## src/rtl/hit_judge_pkg.sv

```systemverilog
// ----------------------------------------------------------------------------
// hit_judge_pkg
//   Shared lane geometry, lane state encoding and small helper functions.
//   Revision: 1.0
// ----------------------------------------------------------------------------
`default_nettype none

package hit_judge_pkg;

  localparam int LANES   = 5;
  localparam int YW      = 10;
  localparam int HIT_TOP = 368;
  localparam int HIT_BOT = 400;

  typedef enum logic [1:0] {
    IDLE  = 2'd0,
    ARMED = 2'd1,
    DONE  = 2'd2
  } lane_state_t;

  function automatic logic in_window(input logic [YW-1:0] y, input logic vld);
    return vld && (y >= YW'(HIT_TOP)) && (y <= YW'(HIT_BOT));
  endfunction

  function automatic logic [3:0] popcount(input logic [LANES-1:0] v);
    logic [3:0] n;
    n = '0;
    for (int i = 0; i < LANES; i++) begin
      n = n + {3'b000, v[i]};
    end
    return n;
  endfunction

endpackage

`default_nettype wire

```

## src/rtl/hit_judge_pad_debounce.sv

```systemverilog
// ----------------------------------------------------------------------------
// hit_judge_pad_debounce
//   Two-flop synchroniser, stable-level debouncer and rising-edge press pulse.
//   Revision: 1.0
// ----------------------------------------------------------------------------
`default_nettype none

module hit_judge_pad_debounce #(
  parameter int DB_CYC = 250000
) (
  input  logic clk,
  input  logic reset,
  input  logic pad,
  output logic press
);

  localparam int CW = $clog2(DB_CYC + 1);

  logic          r_s1;
  logic          r_s2;
  logic          r_level;
  logic          r_level_d;
  logic          r_press;
  logic [CW-1:0] r_cnt;

  // r_cnt counts consecutive synchronised samples that disagree with r_level
  always_ff @(posedge clk or negedge reset) begin
    if (!reset) begin
      r_s1      <= 1'b0;
      r_s2      <= 1'b0;
      r_level   <= 1'b0;
      r_level_d <= 1'b0;
      r_press   <= 1'b0;
      r_cnt     <= '0;
    end else begin
      r_s1      <= pad;
      r_s2      <= r_s1;
      r_level_d <= r_level;
      r_press   <= r_level & ~r_level_d;
      if (r_s2 == r_level) begin
        r_cnt <= '0;
      end else if (r_cnt == CW'(DB_CYC - 1)) begin
        r_level <= r_s2;
        r_cnt   <= '0;
      end else begin
        r_cnt <= r_cnt + 1'b1;
      end
    end
  end

  assign press = r_press;

endmodule

`default_nettype wire

```

## src/rtl/hit_judge.sv

```systemverilog
// ----------------------------------------------------------------------------
// hit_judge
//   Judges debounced drum-pad strikes against each lane's note position.
//   Revision: 1.0
// ----------------------------------------------------------------------------
`default_nettype none

module hit_judge
  import hit_judge_pkg::*;
#(
  parameter int DB_CYC     = 250000,
  parameter int MISS_LIMIT = 8,
  parameter int SW         = 12
) (
  input  logic                  clk,
  input  logic                  reset,
  input  logic                  enable,
  input  logic [LANES-1:0]      boton,
  input  logic [LANES*YW-1:0]   note_y,
  input  logic [LANES-1:0]      note_vld,
  output logic [SW-1:0]         score,
  output logic [3:0]            misses,
  output logic [LANES-1:0]      hit_pulse,
  output logic [LANES-1:0]      miss_pulse,
  output logic                  perdio
);

  logic [LANES-1:0] w_press;
  logic [YW-1:0]    w_y [LANES];
  logic [LANES-1:0] w_win;
  logic [LANES-1:0] w_hit;
  logic [LANES-1:0] w_miss;
  logic             w_active;
  lane_state_t      r_state     [LANES];
  lane_state_t      w_state_nxt [LANES];
  logic [LANES-1:0] r_hit;
  logic [LANES-1:0] r_miss;
  logic [SW-1:0]    r_score;
  logic [3:0]       r_misses;
  logic             r_perdio;
  logic [SW:0]      w_score_sum;
  logic [4:0]       w_miss_sum;

  generate
    for (genvar gi = 0; gi < LANES; gi++) begin : g_pad
      hit_judge_pad_debounce #(
        .DB_CYC (DB_CYC)
      ) u_pad (
        .clk   (clk),
        .reset (reset),
        .pad   (boton[gi]),
        .press (w_press[gi])
      );
    end
  endgenerate

  always_comb begin
    for (int i = 0; i < LANES; i++) begin
      w_y[i]   = note_y[i*YW +: YW];
      w_win[i] = in_window(w_y[i], note_vld[i]);
    end
  end

  // Lanes freeze as soon as the limit is reached so no pulse outlives the loss
  assign w_active = enable && !r_perdio && (r_misses < 4'(MISS_LIMIT));

  always_comb begin
    w_hit  = '0;
    w_miss = '0;
    for (int i = 0; i < LANES; i++) begin
      w_state_nxt[i] = r_state[i];
      if (w_active) begin
        case (r_state[i])
          IDLE: begin
            if (w_press[i]) begin
              w_miss[i] = 1'b1;
            end else if (w_win[i]) begin
              w_state_nxt[i] = ARMED;
            end
          end
          ARMED: begin
            if (w_press[i]) begin
              w_hit[i]       = 1'b1;
              w_state_nxt[i] = DONE;
            end else if ((w_y[i] > YW'(HIT_BOT)) || !note_vld[i]) begin
              w_miss[i]      = 1'b1;
              w_state_nxt[i] = IDLE;
            end
          end
          DONE: begin
            if (w_press[i]) begin
              w_miss[i] = 1'b1;
            end
            if (!w_win[i]) begin
              w_state_nxt[i] = IDLE;
            end
          end
          default: w_state_nxt[i] = IDLE;
        endcase
      end
    end
  end

  assign w_score_sum = {1'b0, r_score} + (SW+1)'(popcount(r_hit));
  assign w_miss_sum  = {1'b0, r_misses} + {1'b0, popcount(r_miss)};

  always_ff @(posedge clk or negedge reset) begin
    if (!reset) begin
      for (int i = 0; i < LANES; i++) begin
        r_state[i] <= IDLE;
      end
      r_hit    <= '0;
      r_miss   <= '0;
      r_score  <= '0;
      r_misses <= '0;
      r_perdio <= 1'b0;
    end else begin
      for (int i = 0; i < LANES; i++) begin
        r_state[i] <= w_state_nxt[i];
      end
      r_hit    <= w_hit;
      r_miss   <= w_miss;
      r_score  <= w_score_sum[SW] ? '1 : w_score_sum[SW-1:0];
      r_misses <= (w_miss_sum > 5'd15) ? 4'hF : w_miss_sum[3:0];
      r_perdio <= r_perdio || (r_misses >= 4'(MISS_LIMIT));
    end
  end

  assign score      = r_score;
  assign misses     = r_misses;
  assign hit_pulse  = r_hit;
  assign miss_pulse = r_miss;
  assign perdio     = r_perdio;

endmodule

`default_nettype wire

```

## config.mk

```make
export PLATFORM = ihp-sg13g2
export DESIGN_NAME = hit_judge
export DESIGN_NICKNAME = d
export VERILOG_FILES = /design/src/rtl/hit_judge_pkg.sv /design/src/rtl/hit_judge_pad_debounce.sv /design/src/rtl/hit_judge.sv
export SDC_FILE = /design/constraint.sdc
export NUM_CORES = 1
export LEC_CHECK = 0
export BUFFER_PORTS_ARGS = -buffer_cell sg13g2_buf_4
export CAP_MARGIN = 40
export CORE_MARGIN = 18
export CORE_UTILIZATION = 62
export DETAILED_ROUTE_END_ITERATION = 12
export GPL_ROUTABILITY_DRIVEN = 0
export PLACE_DENSITY = 0.93
export REMOVE_ABC_BUFFERS = 1
export SLEW_MARGIN = 20
export SYNTH_ARGS = -nofsm -noshare
export SYNTH_HDL_FRONTEND = slang
export SYNTH_SLANG_ARGS = --single-unit
export TNS_END_PERCENT = 5
```

## constraint.sdc

```tcl
create_clock -name clk -period 3.1 [get_ports clk]
set_clock_uncertainty 0.15 [all_clocks]
set_input_delay 0.31 -clock clk [delete_from_list [all_inputs] [get_ports clk]]
set_output_delay 0.31 -clock clk [all_outputs]
set_load 0.02 [all_outputs]
```

==> summary.md, run 1 <==
| Metric | Value |
|---|---|
| Most frequently used flop master after synthesis | `sg13g2_dfrbpq_1` |
| Grt total ovfl | `0` |
| Maximum number of pins on one net before global-route repair | `17` |
| Leak Pwr | `~430 nW` |
| Overall via count from detail_route | `5820` |
| Setup Total Neg Slack | `0 ns` |
| Number of antenna diodes | `0` |
| NumNets Final | `986` |
| GR Util Metal3 | `0.132` |
| DRC errors left | `0` |
| Starting density of the core | `0.641` |
| Core area | `21200 um^2` |
| Failing checks | `max-fanout violations` |
| Number of max-fanout violations in the final report | `1` |
| Required time worst endpoint | `3.19 ns` |
| Worst hold margin | `0.0406 ns` |
| Slew at the pin closest to its max-slew limit | `0.389 ns` |
| Post-synthesis xor/xnor area fraction | `0.109` |
| Total non-filler cell area in the finished layout | `16400 um^2` |
| Dpl cells | `around 860` |
| Area delta synth->final | `20.8%` |
| Data arrival time of the critical path | `2.23 ns` |
| Max rail drop VDD | `15300 uV` |
| Number of top-level design ports | `90` |
| Post-synthesis simple-gate area fraction | `0.230` |
| Power Density | `323 nW/um^2` |
| Full die area | `33800 um^2` |
| Layout cell share with drive strength beyond 1 | `0.154` |
| Final number of max-transition violations | `0` |
| Post-Syn Area | `13600 um^2` |
| Iteration-0 DRC Markers | `slightly above 300` |
| Metal4 demand-to-capacity share in global routing | `0.00332` |
| Maximum clock rate | `466 MHz` |
| Headroom to the max-slew limit | `0.845` |
| Final worst setup slack | `0.954 ns` |
| Clock tree from TritonCTS | `done` |
| WL final | `24100 um` |
| Die extent in y | `184 um` |
| Startpoint of the worst hold path | `g_pad[3].u_pad.r_s1$_DFF_PN0_` |
| Endpoint kind of the worst setup timing path | `register` |
| Worst R2R Start | `hit_pulse[2]$_DFF_PN0_` |
| Total setup violations reported at the end of the flow | `0` |
| Synth warn | `1` |
| Compound-cell area share of the yosys netlist | `0.0472` |
| Leading cell type in the layout, fill and taps excluded | `sg13g2_dfrbpq_1` |
| Total design power | `between 5 and 6 mW` |
| Cell chain of the critical path | `buf_1 -> xor2_1 -> and2_1 -> mux2_2 -> nor2b_2 -> a21oi_1 -> nor4_2 -> nand3_1 -> o21ai_1` |
| Routed wire per std cell | `approximately 26 um` |
| Worst Hold Path EP | `g_pad[3].u_pad.r_s2$_DFF_PN0_` |
| Placed Instance Area | `14700 um^2` |
| Buffers & Inverters on Critical Path | `1` |
| Gate count after technology mapping | `775` |
| Max FFs per register | `90` |
| Total of buffers placed on input and output ports | `89` |
| Cell depth of the worst min-delay path | `0` |
| Vias per inst | `6.26` |
| Clock root buffer | `sg13g2_buf_8` |
| Worst stage delay on the critical path | `0.32 ns` |
| Core Util, Final | `0.775` |
| Overall global routing resource usage | `0.0981` |
| Final antenna-violating net count | `0` |
| Reg clk slew, reported paths | `0.02 ns` |
| Minimum clock period | `2.15 ns` |
| Crit share post-route | `0.692` |
| Kind of cell with the highest combined delay on the critical path | `simple AND/OR/NAND/NOR gates` |
| Netlist cell types | `33` |
| Commonest non-fill, non-tap cells in the layout | `sg13g2_dfrbpq_1 (152), sg13g2_nor2_1 (141), sg13g2_buf_4 (89), sg13g2_xnor2_1 (69), sg13g2_inv_1 (58)` |
| Maximum fanout count along the critical path | `8` |
| Setup repair after global routing missed its margin | `no` |
| HPWL after DPL | `16000 um` |
| Max-cap violation count | `0` |
| Terminus of the critical flop-to-flop path | `score[5]$_DFF_PN0_` |
| Filler-free cell count of the finished design | `around 930` |
| Share of cell area taken by muxes after synthesis | `0.0148` |
| Setup bufs post-CTS | `0` |
| Crit Path Category | `reg -> reg` |
| Seq cells post-synth | `152` |
| Tapcell Cnt | `0` |
| Flop-to-flop setup slack | `0.95 ns` |
| Maximum clock path buffer count | `3` |
| First-pass GRT wire length | `38900 um` |
| Clk Latency, worst-skew pair | `0.37 ns` |
| Final hold violation count | `0` |
| H-tree levels | `5` |
| Router iterations before antenna repair | `5` |
| Class of the most critical hold timing path | `reg -> reg` |
| Register ranked first by flip-flop count | `g_pad.u_pad.r_cnt` |
| Run status | `finished, violations left` |
| # clock sinks | `152` |
| Placement Rows | `38` |
| Vias in the first global route | `5893` |
| Crit path max-delay cell type | `sg13g2_nand3_1` |
| Die Wd | `~180 um` |
| TritonCTS buffer count | `between 40 and 50` |
| Syn_area_per_cell | `roughly 18 um^2` |
| Critical path launch point type | `register` |
| Number of antenna violations at the first check in global routing | `0` |
| Setup slack after placement | `0.978 ns` |
| Post-synthesis sequential area ratio | `0.548` |
| Combinational family with the most area after synthesis | `simple AND/OR/NAND/NOR gates` |
| Busiest layer in global routing | `Metal2` |
| Count of cells along the worst register-to-register path | `9` |
| GR Layer Usage Metal2 | `0.274` |
-- kinds of logic after synthesis --
family                    count (synthesis)
AOI/OAI and AO/OA                        62
xor gates and xnor gates                102
buffers and inverters                    86
DFF                                     152
muxes                                    11
and+or+nand+nor                         362
-- cell usage after synthesis, types with 2 or more instances --
library cell       n  area share
sg13g2_nand2b_1   16       0.011
sg13g2_nor3_2      2      0.0024
sg13g2_nand3_1    26       0.017
sg13g2_and2_1     17       0.011
sg13g2_nand4_1    24       0.019
sg13g2_nand3b_1    6      0.0056
sg13g2_buf_8       4      0.0069
sg13g2_xnor2_1    69       0.074
sg13g2_or2_1       8      0.0053
sg13g2_mux2_1     10       0.013
sg13g2_nor2_1    141       0.075
sg13g2_a21oi_1    21       0.014
sg13g2_a221oi_1    4      0.0043
sg13g2_nor2b_1     9      0.0060
sg13g2_buf_16      2      0.0067
sg13g2_o21ai_1    18       0.012
sg13g2_and3_1      4      0.0037
sg13g2_inv_1      50       0.020
sg13g2_nor3_1     23       0.015
sg13g2_xor2_1     33       0.035
sg13g2_buf_1      29       0.016
sg13g2_or4_1       4      0.0043
sg13g2_nand2_1    51       0.027
sg13g2_nor4_1     27       0.022
sg13g2_dfrbpq_1  152        0.55
sg13g2_a21o_1     12       0.011
sg13g2_a22oi_1     7      0.0056
-- area by class of cell --
| cell class | count | area [um^2] |
|---|---|---|
| Fill cell | 776 | 4770 |
| Sequential cell | 152 | 7450 |
| Timing Repair Buffer | 133 | 1680 |
| Multi-Input combinational cell | 537 | 5450 |
| Clock buffer | 49 | 1500 |
| Clock inverter | 8 | 43.5 |
| Inverter | 50 | 272 |
-- power by group --
group          internal, mW  switching, mW  total [mW]
Combinational         0.132          0.146       0.278
Clock                  1.54          0.687        2.22
Sequential             2.75         0.0430        2.79
Total                  4.42          0.876        5.29
-- worst max-delay path by stage --
stage                                 from  cells after the start             endpoint
detailed placement  hit_pulse[2]$_DFF_PN0_                      9  score[10]$_DFF_PN0_
finish              hit_pulse[2]$_DFF_PN0_                      9   score[5]$_DFF_PN0_
CTS                 hit_pulse[2]$_DFF_PN0_                      9  score[10]$_DFF_PN0_
global route        hit_pulse[2]$_DFF_PN0_                      9   score[3]$_DFF_PN0_
floorplan           hit_pulse[2]$_DFF_PN0_                      8  score[10]$_DFF_PN0_
global placement    hit_pulse[2]$_DFF_PN0_                      9  score[10]$_DFF_PN0_
-- repair_timing --
| item | 4_1_cts | 5_1_grt |
|---|---|---|
| setup endpoints to repair | 0 | 0 |
| resized for setup | 0 | 0 |
| hold endpoints to repair | 8 | 0 |
| hold buffers | 8 | 0 |
-- metal layers --
layer	vias to the layer above	wire length (um)
Metal1	2989	-
Metal2	2647	13900
Metal3	184	9160
Metal4	0	1010
Metal5	-	0
Power figures use the tool's default switching activity.
==> run 2, diff against run 1 <==
--- a/config.mk
+++ b/config.mk
@@ -5,13 +5,14 @@
 export SDC_FILE = /design/constraint.sdc
 export NUM_CORES = 1
 export LEC_CHECK = 0
+export ABC_AREA = 1
 export BUFFER_PORTS_ARGS = -buffer_cell sg13g2_buf_4
 export CAP_MARGIN = 40
 export CORE_MARGIN = 18
-export CORE_UTILIZATION = 62
+export CORE_UTILIZATION = 58
 export DETAILED_ROUTE_END_ITERATION = 12
 export GPL_ROUTABILITY_DRIVEN = 0
-export PLACE_DENSITY = 0.93
+export PLACE_DENSITY = 0.88
 export REMOVE_ABC_BUFFERS = 1
 export SLEW_MARGIN = 20
 export SYNTH_ARGS = -nofsm -noshare
==> constraint.sdc (replaced) <==
create_clock -name clk -period 2 [get_ports clk]
set_clock_uncertainty 0.15 [all_clocks]
set_input_delay 0.2 -clock clk [delete_from_list [all_inputs] [get_ports clk]]
set_output_delay 0.2 -clock clk [all_outputs]
set_load 0.02 [all_outputs]
==> run 2 against run 1 <==
The flow finishes with violations (max-fanout violations, negative setup slack); critical path depth grew 14; sequential power increased by 56%; highest routed layer unchanged; worst setup slack got worse by 0.96 ns; flip-flop and latch count did not move; count of clock-buffer cells in the layout is the same; non-clock buffer count up 52; register-to-register slack worse by 0.96 ns; critical path type unchanged; die area grew 1.4%; critical endpoint is now g_pad[4].u_pad.r_cnt[17]$_DFF_PN0_; routed wire length increased by 4.6%; core utilization is 1.5 points lower; largest cell class unchanged; first-iteration DRC count rose by 14%; global-route usage decreased by 0.27 points.
==> summary.md, run 2 <==
| Metric | Value |
|---|---|
| Register ranked first by flip-flop count | `g_pad.u_pad.r_cnt` |
| Endpoint kind of the worst setup timing path | `register` |
| Max-cap violation count | `0 (unchanged)` |
| Final-layout fill cell count | `825 (+6.3%)` |
| Router iterations before antenna repair | `5 (unchanged)` |
| Cell types with the highest counts after synthesis | `sg13g2_dfrbpq_1 (152), sg13g2_nor2_1 (121), sg13g2_inv_1 (113)` |
| Core area | `21900 um^2 (+3.6%)` |
| Full die area | `34300 um^2 (+1.4%)` |
| Most frequently used flop master after synthesis | `sg13g2_dfrbpq_1` |
| Power Density | `497 nW/um^2 (+54%)` |
| Syn_area_per_cell | `16.3 um^2 (-7.1%)` |
| Kind of cell with the highest combined delay on the critical path | `simple AND/OR/NAND/NOR gates` |
| Maximum clock rate | `500 MHz (+7.2%)` |
| Area delta synth->final | `29.1%` |
| Maximum number of pins on one net before global-route repair | `17 (unchanged)` |
| DRC errors left | `0 (unchanged)` |
| Synth warn | `1 (unchanged)` |
| Overall via count from detail_route | `6192 (+6.4%)` |
| Clock tree from TritonCTS | `done` |
| Number of antenna diodes | `0 (unchanged)` |
| Final hold violation count | `0 (unchanged)` |
| Failing checks | `max-fanout violations, negative setup slack` |
| Cell repeated most along the worst path | `sg13g2_nand2_2` |
| Most area-hungry cell type in the Yosys netlist | `sg13g2_dfrbpq_1` |
| Final antenna-violating net count | `0 (unchanged)` |
| Starting density of the core | `0.589 (-0.0525)` |
| Grt total ovfl | `0 (unchanged)` |
| Die extent in y | `185 um (+0.68%)` |
| Placement Rows | `39 (+2.6%)` |
| Slew at the pin closest to its max-slew limit | `0.305 ns (-0.0832 ns)` |
| Worst stage delay on the critical path | `0.20 ns (-0.12 ns)` |
| Clock root buffer | `sg13g2_buf_8` |
| Maximum fanout count along the critical path | `3 (-5)` |
| Share of Yosys cell area claimed by the top area cell type | `0.576 (+0.0280)` |
| First-pass GRT wire length | `38300 um (-1.6%)` |
| Minimum clock period | `2.00 ns (-0.145 ns)` |
| Max rail drop VDD | `4940 uV (-68%)` |
| Commonest non-fill, non-tap cells in the layout | `sg13g2_dfrbpq_1 (142), sg13g2_nor2_1 (121), sg13g2_inv_1 (109), sg13g2_buf_4 (91), sg13g2_buf_1 (81)` |
| Setup repair after global routing missed its margin | `yes` |
| Run status | `finished, violations left` |
| Routed wire per std cell | `24.5 um (-5.5%)` |
| Leak Pwr | `478 nW (+10%)` |
| Total of buffers placed on input and output ports | `89 (unchanged)` |
| Multi-input combinational cell area | `4840 um^2 (-11%)` |
| Post-synthesis sequential area ratio | `0.576 (+0.0280)` |
| Leading cell type in the layout, fill and taps excluded | `sg13g2_dfrbpq_1` |
| Crit share post-route | `1.00 (+0.308)` |
| Overall global routing resource usage | `0.0954 (-0.00273)` |
| Die Wd | `185 um (+0.68%)` |
| Cell chain of the critical path | `nand2_2 -> inv_4 -> nand2_2 -> inv_2 -> nand2_2 -> inv_2 -> nand2_2 -> inv_4 -> nand2_2 -> nor2_2 -> nand2_2 -> inv_4 -> nand2_2 -> nor2b_2 -> nand2_2 -> nor2b_2 -> nand2_2 -> nor2_2 -> nand2_2 -> nor2b_2 -> nand2_2 -> or2_1 -> a21oi_1` |
| Headroom to the max-slew limit | `0.878 (+0.0332)` |
| # clock sinks | `152 (unchanged)` |
| Iteration-0 DRC Markers | `351 (+14%)` |
| HPWL after DPL | `16200 um (+1.1%)` |
| Final worst setup slack | `-0.00118 ns (-0.955 ns)` |
| WL final | `25200 um (+4.6%)` |
| Required time worst endpoint | `2.08 ns (-1.11 ns)` |
| Crit Path Category | `reg -> reg` |
| Total non-filler cell area in the finished layout | `16700 um^2 (+1.7%)` |
| Register area | `7460 um^2 (+0.24%)` |
| Most instantiated library cell after synthesis | `sg13g2_dfrbpq_1` |
| Reg clk slew, reported paths | `0.02 ns (about the same)` |
| TritonCTS buffer count | `49 (unchanged)` |
| Worst hold margin | `0.0143 ns (-0.0263 ns)` |
| Data arrival time of the critical path | `2.08 ns (-0.15 ns)` |
| Number of max-fanout violations in the final report | `1 (unchanged)` |
| H-tree levels | `5 (unchanged)` |
| Critical path launch point type | `register` |
| Vias per inst | `6.02 (-3.9%)` |
| Layout cell share with drive strength beyond 1 | `0.266 (+0.112)` |
| Clk Latency, worst-skew pair | `0.36 ns (about the same)` |
| Top cells by area, synth | `sg13g2_dfrbpq_1 (58%), sg13g2_nor2_1 (6.8%), sg13g2_nor3_1 (5.7%)` |
| Netlist cell types | `31 (-6.1%)` |
| Total setup violations reported at the end of the flow | `1 (+1)` |
| Maximum clock path buffer count | `3 (unchanged)` |
| Post-Syn Area | `12900 um^2 (-4.9%)` |
| NumNets Final | `1086 (+10%)` |
| Tapcell Cnt | `0 (unchanged)` |
| Crit path max-delay cell type | `sg13g2_dfrbpq_2` |
| Buffers & Inverters on Critical Path | `5 (+4)` |
| Vias in the first global route | `6031 (+2.3%)` |
| Placed Instance Area | `14500 um^2 (-1.8%)` |
| Final number of max-transition violations | `0 (unchanged)` |
| Class of the most critical hold timing path | `in -> reg` |
| Number of top-level design ports | `90 (unchanged)` |
| Seq cells post-synth | `152 (unchanged)` |
| Number of antenna violations at the first check in global routing | `0 (unchanged)` |
| Total design power | `8.29 mW (+57%)` |
| Max FFs per register | `90 (unchanged)` |
| Gate count after technology mapping | `794 (+2.5%)` |
## run 2: what timing repair did
item	in CTS	in global routing
resized for setup	16	45
setup buffers	15	31
pin swaps	5	16
hold endpoints to repair	11	0
hold buffers	9	0
setup endpoints to repair	20	31
gates cloned	0	0
## run 2: area by class of cell
| type | instances | area share |
|---|---|---|
| inverters | 123 | 0.0438 |
| clock inverters | 8 | 0.00261 |
| clock buffers | 49 | 0.0902 |
| multi-input cells | 512 | 0.290 |
| repair buffers | 185 | 0.125 |
| flip-flops and latches | 152 | 0.448 |
## run 2: final timing paths
| check | cells after the start | startpoint | slack (ns) | endpoint |
|---|---|---|---|---|
| max | 23 | g_pad[4].u_pad.r_cnt[0]$_DFF_PN0_ | -0.001 | g_pad[4].u_pad.r_cnt[17]$_DFF_PN0_ |
| min | 4 | note_vld[3] | 0.01 | miss_pulse[3]$_DFF_PN0_ |
| max reg2reg | 23 | g_pad[4].u_pad.r_cnt[0]$_DFF_PN0_ | -0.001 | g_pad[4].u_pad.r_cnt[17]$_DFF_PN0_ |
| min reg2reg | 0 | g_pad[0].u_pad.r_s1$_DFF_PN0_ | 0.04 | g_pad[0].u_pad.r_s2$_DFF_PN0_ |
| max in group asynchronous | 5 | reset | 0.83 | miss_pulse[0]$_DFF_PN0_ |
| min in group asynchronous | 2 | reset | 0.28 | g_pad[4].u_pad.r_cnt[15]$_DFF_PN0_ |
## run 2: kinds of logic after synthesis
| group | share of synthesized area |
|---|---|
| flip-flops | 0.576 |
| AO/OA/AOI/OAI | 0.0454 |
| AND/OR/NAND/NOR | 0.291 |
| buffers and inverters | 0.0577 |
| multiplexers | 0.00702 |
| XOR/XNOR | 0.0225 |
## run 2: metal layers
metal   up-vias  routed length, um  GRT usage
Metal5        -                  0          0
Metal4        0               1390    0.00263
Metal3      237               9180      0.128
Metal2     2802              14600      0.267
Metal1     3153                  -          -
## run 2: report_power, final
group / internal [mW] / total (mW) / switching (mW)
registers: 4.28 / 4.35 / 0.0721
clock network: 2.38 / 3.42 / 1.04
logic: 0.232 / 0.515 / 0.284
## run 2: metrics by stage
stage	setup TNS [ns]	setup slack [ns]	std cells	util
after floorplan	-2.86	-0.286	787	-
after global placement	0	0.0897	917	0.659
after detailed placement	-0.198	-0.0774	917	0.659
after CTS	-0.0288	-0.0136	998	0.744
after global routing	-2.78	-0.160	1029	0.760
final	-0.00118	-0.00118	1029	0.760
## run 2: worst min-delay path: cells and delay by family
family	cells	cell delay, ns
AO/OA/AOI/OAI	1	0.06
AND/OR/NAND/NOR	2	0.16
buffers and inverters	1	0.06
==> run 3, diff against run 2 <==
--- a/config.mk
+++ b/config.mk
@@ -9,10 +9,11 @@
 export BUFFER_PORTS_ARGS = -buffer_cell sg13g2_buf_4
 export CAP_MARGIN = 40
 export CORE_MARGIN = 18
-export CORE_UTILIZATION = 58
+export CORE_UTILIZATION = 59
+export CTS_BUF_LIST = sg13g2_buf_2 sg13g2_buf_4 sg13g2_buf_8
 export DETAILED_ROUTE_END_ITERATION = 12
 export GPL_ROUTABILITY_DRIVEN = 0
-export PLACE_DENSITY = 0.88
+export PLACE_DENSITY = 0.89
 export REMOVE_ABC_BUFFERS = 1
 export SLEW_MARGIN = 20
 export SYNTH_ARGS = -nofsm -noshare
==> run 3 against run 2 <==
The flow finishes with violations (max-fanout violations); non-clock buffer count grew 1; worst setup slack gained 0.031 ns; routed wire length shrank 9.1%; cell area shrank 2.3%; largest power group unchanged; highest routed layer is now Metal5.
==> summary.md, run 3 (same netlist as run 2, synthesis figures left out) <==
| Metric | Value |
|---|---|
| Run status | `finished, violations left` |
| Failing checks | `max-fanout violations` |
| Kind of cell with the highest combined delay on the critical path | `simple AND/OR/NAND/NOR gates` |
| GR Layer Usage Metal2 | `0.235 (-0.0316)` |
| Cell repeated most along the worst path | `sg13g2_nand2_2` |
| Critical path launch point type | `register` |
| Crit share post-route | `0.985 (-0.0153)` |
| Maximum clock path buffer count | `3 (unchanged)` |
| TritonCTS buffer count | `49 (unchanged)` |
| Maximum fanout count along the critical path | `3 (unchanged)` |
| Routed wire per std cell | `22.2 um (-9.2%)` |
| WL final | `22900 um (-9.1%)` |
| # clock sinks | `152 (unchanged)` |
| Data arrival time of the critical path | `2.00 ns (-0.08 ns)` |
| Starting density of the core | `0.610 (+0.0214)` |
| Max rail drop VDD | `3820 uV (-23%)` |
| Layout cell share with drive strength beyond 1 | `0.266 (about the same)` |
| Max-cap violation count | `0 (unchanged)` |
| Number of antenna diodes | `0 (unchanged)` |
| Core area | `21200 um^2 (-3.5%)` |
| Placed Instance Area | `14400 um^2 (-0.20%)` |
| Class of the most critical hold timing path | `reg -> reg` |
| DRC errors left | `0 (unchanged)` |
| Worst stage delay on the critical path | `0.20 ns (about the same)` |
| Power Density | `466 nW/um^2 (-6.4%)` |
| Busiest layer in global routing | `Metal2` |
| Number of max-fanout violations in the final report | `1 (unchanged)` |
| Die Wd | `184 um (-0.69%)` |
| Final worst setup slack | `0.0294 ns (+0.0306 ns)` |
| Slew at the pin closest to its max-slew limit | `0.290 ns (-0.0154 ns)` |
| Overall global routing resource usage | `0.0883 (-0.00705)` |
| Total setup violations reported at the end of the flow | `0 (-1)` |
| Maximum clock rate | `507 MHz (+1.6%)` |
| H-tree levels | `5 (unchanged)` |
| Clock tree from TritonCTS | `done` |
| First-pass GRT wire length | `35100 um (-8.4%)` |
| Number of top-level design ports | `90 (unchanged)` |
| Overall via count from detail_route | `5921 (-4.4%)` |
| Total non-filler cell area in the finished layout | `16300 um^2 (-2.3%)` |
| Die extent in y | `184 um (-0.69%)` |
| Setup repair after global routing missed its margin | `yes` |
| Register ranked first by flip-flop count | `g_pad.u_pad.r_cnt` |
| Crit Path Category | `reg -> reg` |
| Minimum clock period | `1.97 ns (-0.0306 ns)` |
| Maximum number of pins on one net before global-route repair | `17 (unchanged)` |
| Vias in the first global route | `5657 (-6.2%)` |
| Setup Total Neg Slack | `0 ns (+0.00118 ns)` |
| GR Util Metal3 | `0.130 (+0.00183)` |
| Leak Pwr | `430 nW (-10%)` |
| Grt total ovfl | `0 (unchanged)` |
| Cell chain of the critical path | `nand2_2 -> inv_2 -> nand2_2 -> inv_2 -> nand2_2 -> inv_2 -> nand2_2 -> inv_2 -> nand2_2 -> nor2_2 -> nand2_2 -> inv_2 -> nand2_2 -> nor2b_2 -> nand2_2 -> nor2b_2 -> nand2_2 -> nor2_2 -> nand2_2 -> nor2b_2 -> nand2_2 -> buf_1 -> nand2_1 -> a21oi_2` |
| Final hold violation count | `0 (unchanged)` |
| Number of antenna violations at the first check in global routing | `0 (unchanged)` |
| Reg clk slew, reported paths | `0.03 ns (about the same)` |
| Final number of max-transition violations | `0 (unchanged)` |
| Worst setup path startpoint | `g_pad[4].u_pad.r_cnt[0]$_DFF_PN0_` |
| Final-layout fill cell count | `840 (+1.8%)` |
| Vias per inst | `5.75 (-4.5%)` |
| Final antenna-violating net count | `0 (unchanged)` |
| Max FFs per register | `90 (unchanged)` |
| Leading cell type in the layout, fill and taps excluded | `sg13g2_dfrbpq_1` |
| Clk Latency, worst-skew pair | `0.31 ns (-0.05 ns)` |
| Startpoint of the worst hold path | `g_pad[1].u_pad.r_s1$_DFF_PN0_` |
| NumNets Final | `1087 (+0.092%)` |
| Placement Rows | `38 (-2.6%)` |
| Router iterations before antenna repair | `5 (unchanged)` |
| Core Util, Final | `0.770 (+0.00954)` |
| Tapcell Cnt | `0 (unchanged)` |
| Clock root buffer | `sg13g2_buf_8` |
| Commonest non-fill, non-tap cells in the layout | `sg13g2_dfrbpq_1 (143), sg13g2_nor2_1 (121), sg13g2_inv_1 (108), sg13g2_buf_4 (90), sg13g2_buf_1 (88)` |
| Headroom to the max-slew limit | `0.884 (+0.00613)` |
| HPWL after DPL | `15800 um (-2.5%)` |
| Endpoint kind of the worst setup timing path | `register` |
| Setup slack after placement | `-0.0649 ns (+0.0124 ns)` |
| Worst R2R Start | `g_pad[4].u_pad.r_cnt[0]$_DFF_PN0_` |
| Total of buffers placed on input and output ports | `89 (unchanged)` |
| Required time worst endpoint | `2.03 ns (-0.05 ns)` |
| Iteration-0 DRC Markers | `355 (+1.1%)` |
| Metal4 demand-to-capacity share in global routing | `0 (-0.00263)` |
| Area delta synth->final | `26.1%` |
| Crit path max-delay cell type | `sg13g2_dfrbpq_2` |
| Full die area | `33800 um^2 (-1.4%)` |
| Buffers & Inverters on Critical Path | `6 (+1)` |
## run 3: cell count changes in the layout (fill, tap and decap cells not counted), moves of 4 or more
cell / before / now
sg13g2_buf_1: 81 / 88
sg13g2_buf_16: 16 / 0
sg13g2_buf_8: 33 / 49
sg13g2_inv_2: 16 / 20
sg13g2_nand2_1: 40 / 35
sg13g2_nand2_2: 67 / 72
## run 3: path summary, 6_finish.rpt
kind,end,slack (ns),cells past startpoint
worst min register to register,g_pad[1].u_pad.r_s2$_DFF_PN0_,0.04,0
worst max-delay path,g_pad[4].u_pad.r_cnt[17]$_DFF_PN0_,0.03,24
worst max register to register,g_pad[4].u_pad.r_cnt[17]$_DFF_PN0_,0.03,24
max in group asynchronous,score[8]$_DFF_PN0_,0.74,5
min in group asynchronous,g_pad[3].u_pad.r_cnt[5]$_DFF_PN0_,0.33,2
worst min-delay path,g_pad[1].u_pad.r_s2$_DFF_PN0_,0.04,0
## run 3: layout make-up
type,instances,area (um^2),area share
Sequential cell,152,7460,0.458
Multi-Input combinational cell,512,4850,0.298
Timing Repair Buffer,186,2060,0.127
Clock buffer,49,1160,0.0709
Inverter,123,722,0.0443
Clock inverter,8,43.5,0.00267
## run 3: report_power, final
part           switching [mW]  internal, mW  total [mW]
combinational           0.273         0.228       0.501
sequential             0.0708          4.28        4.35
clock                   0.931          1.80        2.73
total                    1.27          6.31        7.59
## run 3: worst reg2reg max path, stage by stage, from the launching register on
cell	delay, ns
sg13g2_dfrbpq_2	0.20
sg13g2_nand2_2	0.06
sg13g2_inv_2	0.05
sg13g2_nand2_2	0.05
sg13g2_inv_2	0.04
sg13g2_nand2_2	0.05
sg13g2_inv_2	0.04
sg13g2_nand2_2	0.05
sg13g2_inv_2	0.05
sg13g2_nand2_2	0.06
sg13g2_nor2_2	0.10
sg13g2_nand2_2	0.06
sg13g2_inv_2	0.04
sg13g2_nand2_2	0.05
sg13g2_nor2b_2	0.07
sg13g2_nand2_2	0.07
sg13g2_nor2b_2	0.09
sg13g2_nand2_2	0.07
sg13g2_nor2_2	0.08
sg13g2_nand2_2	0.07
sg13g2_nor2b_2	0.09
sg13g2_nand2_2	0.07
sg13g2_buf_1	0.08
sg13g2_nand2_1	0.05
sg13g2_a21oi_2	0.06
## run 3: per-stage QoR
stage                     hold slack [ns]  instances  power [mW]
after floorplan                    0.0336        787        4.62
after global placement             0.0345        914        4.84
after detailed placement           0.0368        914        4.86
after CTS                          0.0415        989        7.59
after global routing               0.0183       1030        7.81
final                              0.0390       1030        7.59
## run 3: metal layers
layer,share of wire,routed length (um)
Metal5,0.00044,10
Metal2,0.57,13000
Metal3,0.40,9240
Metal4,0.030,690
## run 3: repair_timing
action / 4_1_cts / 5_1_grt
pin swaps: 3 / 21
endpoints found under the setup margin: 8 / 29
hold buffers: 6 / 0
resized for setup: 10 / 50
setup buffers: 12 / 41
cloned: 0 / 0
endpoints found under the hold margin: 6 / 0
